## config.mk

```make
export PLATFORM = asap7
export DESIGN_NAME = mesh_job_scheduler_flat
export DESIGN_NICKNAME = d
export VERILOG_FILES = /design/src/rtl/mesh_job_scheduler_if.sv /design/src/rtl/mesh_job_scheduler.sv /design/src/flat_wrapper.sv
export SDC_FILE = /design/constraint.sdc
export NUM_CORES = 1
export LEC_CHECK = 0
export BUFFER_PORTS_ARGS = -buffer_cell BUFx2_ASAP7_75t_R
export CAP_MARGIN = 15
export CORE_MARGIN = 2
export CORE_UTILIZATION = 35
export CORNER = BC
export CTS_CLUSTER_SIZE = 12
export DETAILED_ROUTE_END_ITERATION = 10
export HOLD_SLACK_MARGIN = 6.0
export PLACE_DENSITY = 0.6
export RECOVER_POWER = 100
export SYNTH_ARGS = -nofsm -noshare
export SYNTH_HDL_FRONTEND = slang
export SYNTH_SLANG_ARGS = --single-unit
export TNS_END_PERCENT = 100
```

## constraint.sdc

```tcl
# times in ps, capacitances in fF
create_clock -name clk -period 450 [get_ports clk]
set_input_delay 22.5 -clock clk [delete_from_list [all_inputs] [get_ports clk]]
set_output_delay 22.5 -clock clk [all_outputs]
set_load 2 [all_outputs]
```

## src/rtl/mesh_job_scheduler_if.sv

```systemverilog
// Host-side handshake bundle for mesh_job_scheduler: weight stream,
// input vector and result channels, each with valid/ready flow control.
interface mesh_job_scheduler_if #(
   parameter int DW    = 8,
   parameter int ROWS  = 2,
   parameter int COLS  = 2,
   parameter int ACC_W = 16
);
   logic                  w_valid;
   logic                  w_ready;
   logic [DW-1:0]         w_data;
   logic                  x_valid;
   logic                  x_ready;
   logic [COLS*DW-1:0]    x_data;
   logic                  r_valid;
   logic                  r_ready;
   logic [ROWS*ACC_W-1:0] r_data;

   // Host side: produces weights and vectors, consumes results.
   modport master (
      output w_valid, w_data, x_valid, x_data, r_ready,
      input  w_ready, x_ready, r_valid, r_data
   );

   // Scheduler side.
   modport slave (
      input  w_valid, w_data, x_valid, x_data, r_ready,
      output w_ready, x_ready, r_valid, r_data
   );
endinterface

```

## src/rtl/mesh_job_scheduler.sv

```systemverilog
// Sequences a small weight-stationary mesh: streams a full weight set into
// the mesh preload port, then runs one matrix-vector job per input vector,
// waits a fixed compute latency and hands the captured result to the host.
module mesh_job_scheduler #(
   parameter int DW          = 8,
   parameter int ROWS        = 2,
   parameter int COLS        = 2,
   parameter int ROW_W       = 1,
   parameter int COL_W       = 1,
   parameter int ACC_W       = 16,
   parameter int COMPUTE_LAT = 6
) (
   input  logic                      clk,
   input  logic                      rst,
   mesh_job_scheduler_if.slave       host,
   output logic                      mesh_preload_valid,
   output logic [ROW_W+COL_W-1:0]    mesh_preload_addr,
   output logic [DW-1:0]             mesh_preload_data,
   output logic                      mesh_start,
   output logic [COLS*DW-1:0]        mesh_x_vector_flat,
   input  logic [ROWS*ACC_W-1:0]     mesh_result_flat,
   output logic                      wts_loaded,
   output logic                      busy
);

   localparam int IDX_W = ROW_W + COL_W;
   localparam int CNT_W = (COMPUTE_LAT > 1) ? $clog2(COMPUTE_LAT) : 1;
   localparam logic [IDX_W-1:0] LAST_IDX = IDX_W'(ROWS*COLS - 1);
   localparam logic [CNT_W-1:0] LAST_CNT = CNT_W'(COMPUTE_LAT - 1);

   localparam logic [2:0] S_IDLE    = 3'd0;
   localparam logic [2:0] S_LOAD_W  = 3'd1;
   localparam logic [2:0] S_START   = 3'd2;
   localparam logic [2:0] S_COMPUTE = 3'd3;
   localparam logic [2:0] S_OUT     = 3'd4;

   logic [2:0]              state_q,  state_d;
   logic [IDX_W-1:0]        idx_q,    idx_d;
   logic [CNT_W-1:0]        cnt_q,    cnt_d;
   logic                    wts_q,    wts_d;
   logic                    pv_q,     pv_d;
   logic [IDX_W-1:0]        paddr_q,  paddr_d;
   logic [DW-1:0]           pdata_q,  pdata_d;
   logic                    start_q,  start_d;
   logic [COLS*DW-1:0]      xvec_q,   xvec_d;
   logic                    rvalid_q, rvalid_d;
   logic [ROWS*ACC_W-1:0]   rdata_q,  rdata_d;

   logic w_fire;
   logic x_fire;

   // Weight loads win over a vector offered in the same cycle.
   assign host.w_ready = (state_q == S_IDLE) || (state_q == S_LOAD_W);
   assign host.x_ready = (state_q == S_IDLE) && wts_q && !host.w_valid;
   assign w_fire       = host.w_valid && host.w_ready;
   assign x_fire       = host.x_valid && host.x_ready;

   assign host.r_valid       = rvalid_q;
   assign host.r_data        = rdata_q;
   assign mesh_preload_valid = pv_q;
   assign mesh_preload_addr  = paddr_q;
   assign mesh_preload_data  = pdata_q;
   assign mesh_start         = start_q;
   assign mesh_x_vector_flat = xvec_q;
   assign wts_loaded         = wts_q;
   assign busy               = (state_q != S_IDLE);

   // Next-state logic for the job FSM and every registered output.
   always_comb begin
      // NOTE: every variable assigned here gets a default first, so no path
      // leaves one unassigned and no latch is inferred.
      state_d  = state_q;
      idx_d    = idx_q;
      cnt_d    = cnt_q;
      wts_d    = wts_q;
      pv_d     = 1'b0;
      paddr_d  = paddr_q;
      pdata_d  = pdata_q;
      start_d  = 1'b0;
      xvec_d   = xvec_q;
      rvalid_d = rvalid_q;
      rdata_d  = rdata_q;

      case (state_q)
         S_IDLE, S_LOAD_W: begin
            if (w_fire) begin
               pv_d    = 1'b1;
               paddr_d = {ROW_W'(idx_q / COLS), COL_W'(idx_q % COLS)};
               pdata_d = host.w_data;
               if (idx_q == LAST_IDX) begin
                  idx_d   = '0;
                  wts_d   = 1'b1;
                  state_d = S_IDLE;
               end else begin
                  // A partial set is never usable, so drop the flag at once.
                  idx_d   = idx_q + IDX_W'(1);
                  wts_d   = 1'b0;
                  state_d = S_LOAD_W;
               end
            end else if (x_fire) begin
               xvec_d  = host.x_data;
               start_d = 1'b1;
               state_d = S_START;
            end
         end
         S_START: begin
            cnt_d   = '0;
            state_d = S_COMPUTE;
         end
         S_COMPUTE: begin
            if (cnt_q == LAST_CNT) begin
               rdata_d  = mesh_result_flat;
               rvalid_d = 1'b1;
               state_d  = S_OUT;
            end else begin
               cnt_d = cnt_q + CNT_W'(1);
            end
         end
         S_OUT: begin
            if (host.r_ready) begin
               rvalid_d = 1'b0;
               state_d  = S_IDLE;
            end
         end
         default: state_d = S_IDLE;
      endcase
   end

   // State registers; reset aborts any load or job and forgets the weights.
   always_ff @(posedge clk) begin
      // NOTE: sequential state uses non-blocking assignments so every
      // register samples the pre-edge values regardless of statement order.
      if (rst) begin
         state_q  <= S_IDLE;
         idx_q    <= '0;
         cnt_q    <= '0;
         wts_q    <= 1'b0;
         pv_q     <= 1'b0;
         paddr_q  <= '0;
         pdata_q  <= '0;
         start_q  <= 1'b0;
         xvec_q   <= '0;
         rvalid_q <= 1'b0;
         rdata_q  <= '0;
      end else begin
         state_q  <= state_d;
         idx_q    <= idx_d;
         cnt_q    <= cnt_d;
         wts_q    <= wts_d;
         pv_q     <= pv_d;
         paddr_q  <= paddr_d;
         pdata_q  <= pdata_d;
         start_q  <= start_d;
         xvec_q   <= xvec_d;
         rvalid_q <= rvalid_d;
         rdata_q  <= rdata_d;
      end
   end

endmodule

```

## src/flat_wrapper.sv

```systemverilog
// flat-port wrapper written by rule: the top's interface ports become plain ports
module mesh_job_scheduler_flat 
#(
   parameter int DW          = 8,
   parameter int ROWS        = 2,
   parameter int COLS        = 2,
   parameter int ROW_W       = 1,
   parameter int COL_W       = 1,
   parameter int ACC_W       = 16,
   parameter int COMPUTE_LAT = 6
)
  (clk, rst, mesh_preload_valid, mesh_preload_addr, mesh_preload_data, mesh_start, mesh_x_vector_flat, mesh_result_flat, wts_loaded, busy, host_w_valid, host_w_data, host_x_valid, host_x_data, host_r_ready, host_w_ready, host_x_ready, host_r_valid, host_r_data);
  mesh_job_scheduler_if #(.DW(DW), .ROWS(ROWS), .COLS(COLS), .ACC_W(ACC_W)) host_i ();
  input  logic clk;
  input  logic rst;
  output logic mesh_preload_valid;
  output logic [ROW_W+COL_W-1:0] mesh_preload_addr;
  output logic [DW-1:0] mesh_preload_data;
  output logic mesh_start;
  output logic [COLS*DW-1:0] mesh_x_vector_flat;
  input  logic [ROWS*ACC_W-1:0] mesh_result_flat;
  output logic wts_loaded;
  output logic busy;
  input wire logic [$bits(host_i.w_valid)-1:0] host_w_valid;
  input wire logic [$bits(host_i.w_data)-1:0] host_w_data;
  input wire logic [$bits(host_i.x_valid)-1:0] host_x_valid;
  input wire logic [$bits(host_i.x_data)-1:0] host_x_data;
  input wire logic [$bits(host_i.r_ready)-1:0] host_r_ready;
  output wire logic [$bits(host_i.w_ready)-1:0] host_w_ready;
  output wire logic [$bits(host_i.x_ready)-1:0] host_x_ready;
  output wire logic [$bits(host_i.r_valid)-1:0] host_r_valid;
  output wire logic [$bits(host_i.r_data)-1:0] host_r_data;
  assign host_i.w_valid = host_w_valid;
  assign host_i.w_data = host_w_data;
  assign host_i.x_valid = host_x_valid;
  assign host_i.x_data = host_x_data;
  assign host_i.r_ready = host_r_ready;
  assign host_w_ready = host_i.w_ready;
  assign host_x_ready = host_i.x_ready;
  assign host_r_valid = host_i.r_valid;
  assign host_r_data = host_i.r_data;
  mesh_job_scheduler #(.DW(DW), .ROWS(ROWS), .COLS(COLS), .ROW_W(ROW_W), .COL_W(COL_W), .ACC_W(ACC_W), .COMPUTE_LAT(COMPUTE_LAT)) u_core (.clk(clk), .rst(rst), .host(host_i), .mesh_preload_valid(mesh_preload_valid), .mesh_preload_addr(mesh_preload_addr), .mesh_preload_data(mesh_preload_data), .mesh_start(mesh_start), .mesh_x_vector_flat(mesh_x_vector_flat), .mesh_result_flat(mesh_result_flat), .wts_loaded(wts_loaded), .busy(busy));
endmodule
```

Word level (Yosys, flattened, before mapping)

Index checks and enable logic that the tools add are counted.

Add/subtract/negate cells: 2
Equal/unequal tests: 10
Muxes and demuxes: 15
Bitwise logic cells: 2
Reduce and logical (&&, ||, !) cells: 19

Operators with widths:

| operator              | count |
|---|---|
| $mux W3               | 5 |
| $pmux W3 S4           | 1 |
| $reduce_and A3 Y1     | 3 |
| $eq A3 B2 Y1 const B  | 2 |
| $eq A3 B3 Y1 const B  | 2 |
| $mux W1               | 6 |
| $pmux W3 S2           | 1 |
| $reduce_and A2 Y1     | 3 |
| $logic_and A1 B1 Y1   | 4 |
| $ne A2 B2 Y1 const B  | 2 |
| $reduce_bool A2 Y1    | 2 |
| $reduce_or A2 Y1      | 2 |
| $add A3 B1 Y3 const B | 1 |
| $eq A3 B1 Y1 const B  | 1 |
| $logic_not A3 Y1      | 1 |
| $ne A3 B1 Y1 const B  | 1 |
| $reduce_bool A3 Y1    | 1 |
| $reduce_or A3 Y1      | 1 |
| $add A2 B1 Y2 const B | 1 |
| $eq A2 B2 Y1 const B  | 1 |
| $mux W2               | 1 |
| $ne A2 B1 Y1 const B  | 1 |
| $not A1 Y1            | 2 |
| $pmux W1 S2           | 1 |
| 2 further kinds       | 2 |

Flip-flop bits (word level): 70
Input bits: 61
Output and inout bits: 65
Word-level logic and storage cells: 59

Longest topological paths before layout

Gate-level depths: netlist of the first run.

Word-level depth: 7
Gate-level depth with buffers: 7
Depth with buffers taken out: 4

Worst setup path after synthesis of the first run

No wires, ideal clock.

Kind: register to register
Start: reg u_core.state_q[1]
End: reg u_core.xvec_q[12] (netlist: u_core.mesh_x_vector_flat[12])
Library setup time: 15.2 ps
Data arrival time: 153.8 ps
Required time: 434.8 ps
Slack: 281.1 ps
Cell stages (with the launch flop): 8
Path buffers: 3
Period minus slack after synthesis: 168.9 ps
Cells stage by stage: DFFHQNx1 -> BUFx6f -> NAND2x2 -> OR5x1 -> BUFx6f -> BUFx6f -> NAND2x1 -> OA211x2

Word-level cells in the longest chain between the ends: 5
Elaborated cells between the ends (all ways): 10
Those cells by class: 1 x eq/ne; 1 x bitwise; 8 x reduce/logical

RTL lines:

| item                                                               | line                                                                         | source |
|---|---|---|
| from (decl)                                                        | mesh_job_scheduler.sv:37                                                     | `logic [2:0] state_q, state_d;` |
| from (signal assigned)                                             | mesh_job_scheduler.sv:146                                                    | `state_q <= state_d;` |
| $eq A3 B1 Y1 / $logic_not A3 Y1 (equally long branches)            | mesh_job_scheduler.sv:53, mesh_job_scheduler.sv:84, mesh_job_scheduler.sv:54 |  |
| $logic_or A1 B1 Y1 / $logic_and A1 B1 Y1 (equally long branches)   | mesh_job_scheduler.sv:53, mesh_job_scheduler.sv:54                           |  |
| $logic_and A1 B1 Y1 (on tied branches)                             | mesh_job_scheduler.sv:55, mesh_job_scheduler.sv:54                           |  |
| $not A1 Y1 (no line) / $logic_and A1 B1 Y1 (equally long branches) | n/a                                                                          |  |
| $reduce_and A3 Y1 (no line) *                                      | n/a                                                                          |  |
| to (signal assigned)                                               | mesh_job_scheduler.sv:154                                                    | `xvec_q <= xvec_d;` |
| to (decl)                                                          | mesh_job_scheduler.sv:45                                                     | `logic [COLS*DW-1:0] xvec_q, xvec_d;` |

Mark *: on every way between the ends. The rest lies on a longest branch, timed or not.
A chain may end at the register's enable or synchronous reset.

Worst setup path in the final report of the first run

Start: reg u_core.state_q[2]
End: reg u_core.rdata_q[26] (netlist: u_core.host.r_data[26])

Word-level cells in the longest chain between the ends: 2

RTL lines:

| item                        | line                      | source |
|---|---|---|
| $eq A3 B2 Y1                | mesh_job_scheduler.sv:84  | `case (state_q)` |
| $reduce_and A2 Y1 (no line) | n/a                       |  |
| to (signal assigned)        | mesh_job_scheduler.sv:156 | `rdata_q <= rdata_d;` |
| to (decl)                   | mesh_job_scheduler.sv:47  | `logic [ROWS*ACC_W-1:0] rdata_q, rdata_d;` |

No other way between the ends.

==> impl_results.md, run 1 <==
- Status: completed
- Fill cells: between 600 and 700
- TritonCTS buffer count: 9
- Initial Utilization: between 30% and 40%
- HP Start: mesh_result_flat[12]
- Relative slew slack: 31.2%
- Syn_area_per_cell: between 0.1 and 0.15 sq um
- Maximum root-to-sink buffer count: 2
- LEAKAGE: 35.7 nW
- Critical path's slowest cell: NOR2x1
- XOR/XNOR share of the synthesized area: 0.746%
- Simple-gate share of the synthesized area: between 10% and 20%
- H-tree depth: 3
- Seq cells post-synth: 70
- P_int: between 0.3 and 0.4 mW
- Largest net degree at the start of global routing: 35
- Finish-stage setup viols: 0
- Crit path cell chain: INVx3 -> OR3x1 -> NOR2x1 -> OA211x2
- Comb pwr share: 13.4%
- Sink Count: 70
- Setup tns final: 0 ps
- Hold slack: roughly 11 ps
- CP endpoint kind: flop
- Num ports: between 100 and 150
- Critical path launch point type: flop
- Placed inst area: around 52 sq um
- GRT Util Overall: under 10%
- Worst Setup EP: u_core.host.r_data[26]$_SDFFE_PP0P_
- Reg2Reg Setup Slack: roughly 120 ps
- Tmin final: 333 ps
- Multi-input gate area: about 17 sq um
- Syn_nets: approximately 390
- Yosys warns: 1
- Clock root cell: BUFx4
- Layout Skew: between 2 and 2.5 ps
- Crit Reg-Reg Endpoint: u_core.host.r_data[26]$_SDFFE_PP0P_
- Seq pwr share: about 53%
- Fin util: a little under half
- FF-to-FF path depth: 4
- Max cap viols: 0
- Drt drc: 0
- Pre-antenna DRT Iters: 3
- # Post-CTS Setup Buffers: 0
- WL final: approximately 1.1 mm
- Post-synthesis compound-gate area fraction: between 10% and 20%
- Via count: around 3400
- Remaining global-route overflow: 0
- Share of cells above drive strength 1: 53.6%
- PwrDens: ~8400 nW/um^2
- Fin crit share: approximately 74%
- Seq/Total Area, Yosys: 47.5%
- CTS tree: built
- Ant diodes: 0
- Setup CP Type: flop to flop
- Register area: slightly above 20 sq um
- Core area: between 100 and 150 sq um
- Largest family of logic cells by synthesized area: compound AO/OA/AOI/OAI gates
- Required @ worst endpoint: about 490 ps
- WL/cell: ~1.9 microns
- Reg2reg start: u_core.state_q[2]$_SDFFE_PP0P_
- Clk slew on worst S/H paths: roughly 16 ps
- Worst path max stage delay: roughly 110 ps
- Synth cell types: 27
- RSZ-0062 raised after global routing: no
- I/O Buffers: between 100 and 150
- Num rows: 40
- Area of the mapped netlist: around 43 sq um
- Initial DRC count: around 100
- Number of global-route vias before repair: approximately 3200
- Crit path from: u_core.state_q[2]$_SDFFE_PP0P_
- WP data arrival: ~380 ps
- F_max: approximately 3000 MHz
- Via density per instance: ~6.1
- Sw Share: about a quarter
- Die Area: about 230 sq um
- Clk Latency, worst-skew pair: between 40 and 50 ps
- Peak VDD IR: between 3000 and 4000 uV
- P&R area growth vs syn: 31.0%
- Global-route wire length before repair: roughly 1.6 mm
- Gpl congestion: around 0.53
- Layout Nets: between 500 and 600
- Post-Synthesis Cells: roughly 330
- Reported net switching power: about 0.11 mW
- Clock Power Share: approximately a third
- Final Hold Viols: 0
- Die height: between 15 and 20 microns
- Worst-Margin Slew: between 200 and 250 ps
- Power, Total: around 0.47 mW
- Antenna viol nets, final: 0
- Die width: between 15 and 20 microns
- Dpl hpwl: 805 microns
- Crit Path Max Fanout: 34
- Worst Hold Class: primary input to flop
- Final Cell Area: 56.3 sq um
- Final-report max-slew violation count: 0
- Area share of fa/ha/maj cells after synthesis: 0%
==> worst max-delay path, delay by kind of cell, from the launching register on <==
family | cells | cell delay (ps)
simple gates | 2 | 182
compound gates | 1 | 51
flops | 1 | 64
buf+inv | 1 | 16
==> power groups by stage <==
stage          combinational [mW]  sequential, mW  clock (mW)
3_3_place_gp               0.0559           0.258           0
5_1_grt                    0.0667           0.250       0.170
2_1_floorplan              0.0413           0.255           0
6_report                   0.0632           0.250       0.160
3_5_place_dp               0.0570           0.258           0
4_1_cts                    0.0620           0.250       0.163
==> Yosys cell counts, drive strengths merged <==
cell type / number / area [sq um]
AOI211: 3 / 0.525
AO221: 1 / 0.146
OR2: 9 / 0.787
AND2: 5 / 0.437
OR3: 35 / 3.08
BUF: 27 / 2.70
XNOR2: 2 / 0.321
OA211: 59 / 6.88
AND4: 1 / 0.102
AO21: 2 / 0.190
OR4: 2 / 0.204
NAND2: 24 / 2.16
NAND3: 1 / 0.160
OA21: 3 / 0.306
NOR2: 5 / 0.437
INV: 72 / 3.18
OR5: 2 / 0.233
AND3: 6 / 0.525
AOI21: 2 / 0.233
DFFHQN: 70 / 20.4
==> per-layer routing <==
| layer | vias to the layer above | part of all wire, % | wire length, microns | track usage [%] |
|---|---|---|---|---|
| M1 | 1377 | - | - | - |
| M2 | 1744 | 38 | 411 | 11.9 |
| M3 | 212 | 41 | 449 | 9.71 |
| M4 | 108 | 8.5 | 92 | 2.21 |
| M5 | 2 | 12 | 130 | 4.56 |
| M6 | 0 | 0 | 0 | 0 |
| M7 | - | 0 | 0 | 0 |
==> kinds of logic (layout without fill, tap and decap cells) <==
logic type      Yosys count  after routing
flops                    70             70
simple gates             90             90
xor+xnor                  2              2
buf+inv                  99            249
compound gates           70             70
==> cell type report <==
class	instances	area share [%]
Clock buffer	14	2.80
Multi-Input combinational cell	162	29.7
Sequential cell	70	36.2
Inverter	72	5.64
Tap cell	80	4.14
Timing Repair Buffer	163	21.5
==> sequential cells by signal (all words and copies together) (netlist names) <==
register,count
u_core.idx_q,2
u_core.mesh_start,1
u_core.mesh_preload_valid,1
u_core.host.r_valid,1
u_core.mesh_x_vector_flat,16
u_core.host.r_data,32
u_core.cnt_q,3
u_core.mesh_preload_data,8
u_core.state_q,3
u_core.wts_loaded,1
u_core.mesh_preload_addr,2
==> cells in the final DEF (no fill, tap or decap), types with 6 or more instances in the layout <==
master | netlist | final
BUFx2 | 9 | 161
OR2x2 | 9 | 9
BUFx4 | 0 | 9
AND3x1 | 6 | 6
INVx1 | 71 | 71
DFFHQNx1 | 70 | 70
OR3x1 | 34 | 35
NAND2x1 | 23 | 23
OA211x2 | 59 | 59
==> timing repair <==
item / 4_1_cts / 5_1_grt
resized for setup: 0 / 0
hold buffers: 24 / 11
hold endpoints to repair: 22 / 11
==> worst min path at each step <==
stage | endpoint | depth (start not counted) | slack [ps]
CTS | u_core.mesh_x_vector_flat[4]$_SDFFE_PP0P_ | 3 | 6
floorplan | u_core.mesh_x_vector_flat[0]$_SDFFE_PP0P_ | 1 | 34
global placement | u_core.wts_loaded$_SDFFE_PP0P_ | 1 | 44
finish | u_core.host.r_data[12]$_SDFFE_PP0P_ | 3 | 11
global route | u_core.host.r_data[12]$_SDFFE_PP0P_ | 3 | 8
detailed placement | u_core.mesh_preload_addr[0]$_SDFFE_PP0P_ | 2 | 44
==> per-stage QoR <==
step,worst slack [ps],instances
after detailed placement,173,512
after global placement,178,510
after global routing,97.5,561
final,117,561
after CTS,176,550
after floorplan,281,331
Power figures use the tool's default switching activity.
==> run 2: changes to the inputs <==
==> constraint.sdc (replaced) <==
# times in ps, capacitances in fF
create_clock -name clk -period 340 [get_ports clk]
set_input_delay 17 -clock clk [delete_from_list [all_inputs] [get_ports clk]]
set_output_delay 17 -clock clk [all_outputs]
set_load 2 [all_outputs]
==> impl_results.md, run 2 (same netlist as run 1, synthesis figures left out) <==
- WL final: ~1.1 mm
- LEAKAGE: roughly 37 nW
- Critical path launch point type: flop
- P&R area growth vs syn: 37.3%
- Pre-CTS setup slack: about 110 ps
- Dpl hpwl: between 800 and 900 microns
- Drt drc: 0
- Clk Latency, worst-skew pair: approximately 46 ps
- Worst Hold Class: primary input to flop
- WL/cell: between 1.5 and 2 microns
- Relative slew slack: slightly above 50%
- Die Area: about 230 sq um
- Peak VDD IR: approximately 4100 uV
- M4 wire len: roughly 100 microns
- Status: completed
- Routed M3 length: 514 microns
- Worst path max stage delay: 68 ps
- WP data arrival: roughly 260 ps
- TritonCTS buffer count: 9
- Initial DRC count: 89
- Finish-stage setup viols: 0
- Clock root cell: BUFx4
- Max FFs per register: 32
- CP endpoint kind: flop
- Max cap viols: 0
- Via density per instance: between 5 and 6
- Critical path's slowest cell: NOR2x1
- Reg2Reg Setup Slack: ~110 ps
- Fill cells: 655
- Die width: ~15 microns
- Final-report max-slew violation count: 0
- Ant diodes: 0
- Worst-Margin Slew: about 150 ps
- Crit path cell chain: INVx3 -> OR3x2 -> NOR2x1 -> OA211x2
- Num rows: 40
- Tmin final: about 230 ps
- Via count: about 3600
- Required @ worst endpoint: roughly 380 ps
- Core area: approximately 120 sq um
- Share of cells above drive strength 1: between 50% and 60%
- Remaining global-route overflow: 0
- Layout Skew: roughly 1.9 ps
- Num ports: roughly 130
- Gpl congestion: about 0.53
- Number of global-route vias before repair: 3425
- Final Hold Viols: 0
- Global-route wire length before repair: around 1.7 mm
- Wl on M2: between 400 and 500 microns
- Fin crit share: between 60% and 70%
- Initial Utilization: a little over a third
- Setup CP Type: flop to flop
- Worst Path Buf+Inv: 1
- Setup tns final: 0 ps
- Commonest non-fill, non-tap cell in the layout: BUFx2
- GRT Util Overall: 5.86%
- Layout Nets: 579
- RSZ-0062 raised after global routing: no
- F_max: approximately 4400 MHz
- Antenna viol nets, final: 0
- Maximum root-to-sink buffer count: 2
- Top Family by Delay on Critical Path: simple AND/OR/NAND/NOR gates
- PwrDens: ~11000 nW/um^2
- Fin worst setup slack: 115 ps
- Hold slack: slightly below 8 ps
- H-tree depth: 3
- Die height: ~15 microns
- Clk slew on worst S/H paths: about 15 ps
- I/O Buffers: roughly 130
- # Post-CTS Setup Buffers: 0
- CTS tree: built
- Most frequent cells in the layout: 201 x BUFx2, 71 x INVx1, 70 x DFFHQNx1
- Largest net degree at the start of global routing: 49
- Sink Count: 70
- Crit Path Max Fanout: 34
- Pre-antenna DRT Iters: 3
[run 2: changes by cell type in the layout (fill, tap and decap cells not counted), sizes merged]
cell,before,now
BUF,177,217
[run 2: repair_timing]
item | in CTS | in global routing
hold buffers | 74 | 0
endpoints found under the hold margin | 64 | 0
resized for setup | 0 | 0
[run 2: worst reg2reg max path, delay by kind of cell (launching register included)]
family	cells	stage delay (ps)
DFF	1	65
and+or+nand+nor	2	96
buffers and inverters	1	14
AOI/OAI and AO/OA	1	42
[run 2: where the power goes]
part / switching [mW] / internal, mW / total (mW)
sequential: 0.00832 / 0.322 / 0.331
combinational: 0.0396 / 0.0530 / 0.0926
clock: 0.105 / 0.108 / 0.213
total: 0.153 / 0.483 / 0.636
[run 2: per-stage QoR]
stage          area, sq um  total power, mW  util, %  instances
6_report              59.1            0.636     49.6        601
5_1_grt               59.1            0.655     49.6        601
4_1_cts               59.1            0.640     49.7        601
3_5_place_dp          52.1            0.415     43.8        513
3_3_place_gp          52.1            0.415     43.8        513
2_1_floorplan         43.0            0.392        -        331
[run 2: layout make-up]
cell class                 instances  area [sq um]  share of cell area [%]
sequential                        70          20.4                    34.6
timing repair buffer             203          14.8                    25.1
inverter                          72          3.18                    5.38
clock buffer                      14          1.57                    2.67
tap                               80          2.33                    3.95
multi-input combinational        162          16.7                    28.3
[run 2: final timing paths]
kind,startpoint,endpoint,cells after the start
setup reg to reg,u_core.state_q[2]$_SDFFE_PP0P_,u_core.host.r_data[30]$_SDFFE_PP0P_,4
setup / recovery,u_core.state_q[2]$_SDFFE_PP0P_,u_core.host.r_data[30]$_SDFFE_PP0P_,4
hold reg to reg,u_core.wts_loaded$_SDFFE_PP0P_,u_core.wts_loaded$_SDFFE_PP0P_,1
hold / removal,host_r_ready,u_core.state_q[2]$_SDFFE_PP0P_,4
[run 2: per-layer routing]
metal  global-route usage [%]  share of wire (%)
M6                          0                  0
M7                          0                  0
M3                       11.0                 46
M2                       11.8                 37
M4                       2.55                9.2
M5                       3.40                8.4
==> run 3: changes to the inputs <==
--- a/config.mk
+++ b/config.mk
@@ -5,6 +5,7 @@
 export SDC_FILE = /design/constraint.sdc
 export NUM_CORES = 1
 export LEC_CHECK = 0
+export ABC_AREA = 1
 export BUFFER_PORTS_ARGS = -buffer_cell BUFx2_ASAP7_75t_R
 export CAP_MARGIN = 15
 export CORE_MARGIN = 2
@@ -13,7 +14,7 @@
 export CTS_CLUSTER_SIZE = 12
 export DETAILED_ROUTE_END_ITERATION = 10
 export HOLD_SLACK_MARGIN = 6.0
-export PLACE_DENSITY = 0.6
+export PLACE_DENSITY = 0.59
 export RECOVER_POWER = 100
 export SYNTH_ARGS = -nofsm -noshare
 export SYNTH_HDL_FRONTEND = slang
==> constraint.sdc (replaced) <==
# times in ps, capacitances in fF
create_clock -name clk -period 230 [get_ports clk]
set_input_delay 11.5 -clock clk [delete_from_list [all_inputs] [get_ports clk]]
set_output_delay 11.5 -clock clk [all_outputs]
set_load 2 [all_outputs]
==> impl_results.md, run 3 <==
- FF-to-FF path depth: 7
- Synth area leaders: DFFHQNx1 42%, AOI211x1 12%, NOR2x1 7.3%
- WL final: ~1.2 mm
- Dpl hpwl: just over 800 microns
- Worst Path Buf+Inv: 3
- Via count: 4026
- TritonCTS buffer count: 9
- Layout Nets: approximately 740
- Crit Path Max Fanout: 15
- Gpl congestion: between 0.5 and 0.6
- Largest net degree at the start of global routing: 34
- Commonest non-fill, non-tap cell in the layout: BUFx2
- Largest family of logic cells by synthesized area: compound AO/OA/AOI/OAI gates
- Wl on M2: 419 microns
- Synth area leader: DFFHQNx1
- Sink Count: 70
- Clock root cell: BUFx4
- M4 wire len: around 73 microns
- Global-route wire length before repair: 1.81 mm
- Clk Latency, worst-skew pair: between 40 and 50 ps
- Ant diodes: 0
- P&R area growth vs syn: 57.1%
- Syn_area_per_cell: ~0.14 sq um
- Hold depth: 5
- WP data arrival: about 250 ps
- Worst hold endpoint: u_core.state_q[2]$_SDFFE_PP0P_
- Die height: between 15 and 20 microns
- Crit path cell chain: INVx2 -> NOR3x1 -> NAND2x2 -> BUFx2 -> NOR2x1 -> BUFx2 -> AOI211x1
- Worst Hold Class: primary input to flop
- Most common cell in the netlist: INVx1
- Reg2Reg Setup Slack: around 14 ps
- WL/cell: approximately 1.5 microns
- Yosys warns: 1
- Reg2reg start: u_core.state_q[2]$_SDFFE_PP0P_
- Critical path's slowest cell: DFFHQNx1
- Initial Utilization: a little over a third
- Pre-antenna DRT Iters: 3
- Most frequent cells after synthesis: 75 x INVx1, 70 x DFFHQNx1, 40 x NOR2x1, 33 x AOI211x1, 19 x OAI21x1
- Remaining global-route overflow: 0
- Status: completed
- H-tree depth: 3
- Number of global-route vias before repair: about 3800
- Top Family by Delay on Critical Path: buffers and inverters
- LEAKAGE: between 40 and 50 nW
- Post-synthesis compound-gate area fraction: roughly 24%
- I/O Buffers: around 130
- CP endpoint kind: flop
- F_max: about 4600 MHz
- Top Metal Used: M5
- Finish-stage setup viols: 0
- Tmin final: 216 ps
- Syn_nets: between 400 and 500
- Worst path max stage delay: ~54 ps
- Crit Reg-Reg Endpoint: u_core.host.r_data[19]$_SDFFE_PP0P_
- Synth cell types: 25
- Routed M3 length: between 500 and 600 microns
- Max FFs per register: 32
- Maximum root-to-sink buffer count: 2
- Post-Synthesis Cells: 354
- Die width: ~16 microns
- Initial DRC count: 58
- Fin crit share: a little over nine tenths
- Most frequent cells in the layout: 330 x BUFx2, 75 x INVx1, 70 x DFFHQNx1
- Die Area: 247 sq um
- Power, Total: between 1 and 1.5 mW
- Layout Skew: between 2 and 2.5 ps
- Required @ worst endpoint: around 260 ps
- Seq cells post-synth: 70
- Num rows: 42
- Via density per instance: about 5.2
- Worst-Margin Slew: around 80 ps
- Area of the mapped netlist: a little under 50 sq um
- Antenna viol nets, final: 0
- RSZ-0062 raised after global routing: no
- XOR/XNOR share of the synthesized area: 0.334%
- GRT Util Overall: 5.66%
- Setup CP Type: flop to flop
- Post-synth ARST share: 0%
- Final Hold Viols: 0
- Share of cells above drive strength 1: between 50% and 60%
- Core area: approximately 130 sq um
- Drt drc: 0
- Num ports: 126
- Synth top area share: a little over two fifths
- Critical path launch point type: flop
- Seq/Total Area, Yosys: 42.5%
- Setup tns final: 0 ps
- Peak VDD IR: 5590 uV
- Relative slew slack: between 70% and 80%
- Ys flop type: DFFHQNx1
- Clk slew on worst S/H paths: 17 ps
- Critical path's most frequent cell: BUFx2
- CTS tree: built
- Area share of fa/ha/maj cells after synthesis: 0%
- Max cap viols: 0
- HP Start: host_r_ready
- Final-report max-slew violation count: 0
- Simple-gate share of the synthesized area: approximately 21%
- PwrDens: approximately 15000 nW/um^2
run 3: cell types whose count changed in the layout (fill, tap and decap cells not counted), moves of 19 or more:
cell      change
OAI21x1      +19
AOI211x1     +30
OA211x2      -59
OR3x1        -33
NOR2x1       +35
BUFx2       +129
run 3: power by group:
| part | internal [mW] | total (mW) | switching (mW) |
|---|---|---|---|
| Combinational | 0.106 | 0.194 | 0.0881 |
| Sequential | 0.475 | 0.482 | 0.00771 |
| Clock | 0.291 | 0.466 | 0.175 |
| Total | 0.872 | 1.14 | 0.271 |
run 3: layout make-up:
class                      instances  area, sq um
clock buffer                      15         2.49
clock inverter                     1        0.102
fill                             709         56.8
inverter                          77         3.40
multi-input combinational        187         21.9
sequential                        70         20.4
tap                               84         2.45
timing repair buffer             336         24.8
run 3: tightest hold or removal path: stages:
cell     delay, ps
BUFx2           11
BUFx2           13
INVx1            5
NAND2x1         16
AOI21x1         10
run 3: how the worst max path moves through the flow:
stage | to | slack [ps] | startpoint | depth (start not counted)
5_1_grt | u_core.host.r_data[19]$_SDFFE_PP0P_ | 8 | u_core.state_q[2]$_SDFFE_PP0P_ | 7
2_1_floorplan | u_core.mesh_x_vector_flat[10]$_SDFFE_PP0P_ | 52 | u_core.state_q[0]$_SDFFE_PP0P_ | 8
3_3_place_gp | u_core.mesh_x_vector_flat[9]$_SDFFE_PP0P_ | 39 | u_core.state_q[0]$_SDFFE_PP0P_ | 8
6_report | u_core.host.r_data[19]$_SDFFE_PP0P_ | 14 | u_core.state_q[2]$_SDFFE_PP0P_ | 7
3_5_place_dp | u_core.host.r_data[30]$_SDFFE_PP0P_ | 36 | u_core.state_q[2]$_SDFFE_PP0P_ | 6
4_1_cts | u_core.host.r_data[30]$_SDFFE_PP0P_ | 10 | u_core.state_q[2]$_SDFFE_PP0P_ | 8
run 3: kinds of logic after synthesis:
family          count (synthesis)
xor+xnor                        1
buf+inv                        97
flops                          70
compound gates                 85
simple gates                  101
run 3: what timing repair did:
item | 4_1_cts | 5_1_grt
hold buffers | 115 | 78
endpoints found under the setup margin | 0 | 1
setup buffers | 0 | 7
hold endpoints to repair | 67 | 31
resized for setup | 0 | 0
run 3: metal layers:
metal | track usage, % | vias to the layer above
M1 | - | 1752
M2 | 10.7 | 2010
M3 | 11.4 | 175
M4 | 1.86 | 89
M5 | 3.75 | 0
M6 | 0 | 0
M7 | 0 | -
run 3: metrics by stage:
| step | area, sq um | cells | hold WS [ps] | worst slack [ps] | utilization [%] |
|---|---|---|---|---|---|
| 2_1_floorplan | 48.1 | 354 | 11.5 | 52.4 | - |
| 3_3_place_gp | 58.7 | 554 | 27.0 | 39.5 | 44.4 |
| 3_5_place_dp | 58.7 | 554 | 27.2 | 36.4 | 44.4 |
| 4_1_cts | 69.7 | 685 | -23.0 | 10.3 | 52.7 |
| 5_1_grt | 75.5 | 770 | 9.27 | 7.83 | 57.1 |
| 6_report | 75.5 | 770 | 8.76 | 13.5 | 57.1 |
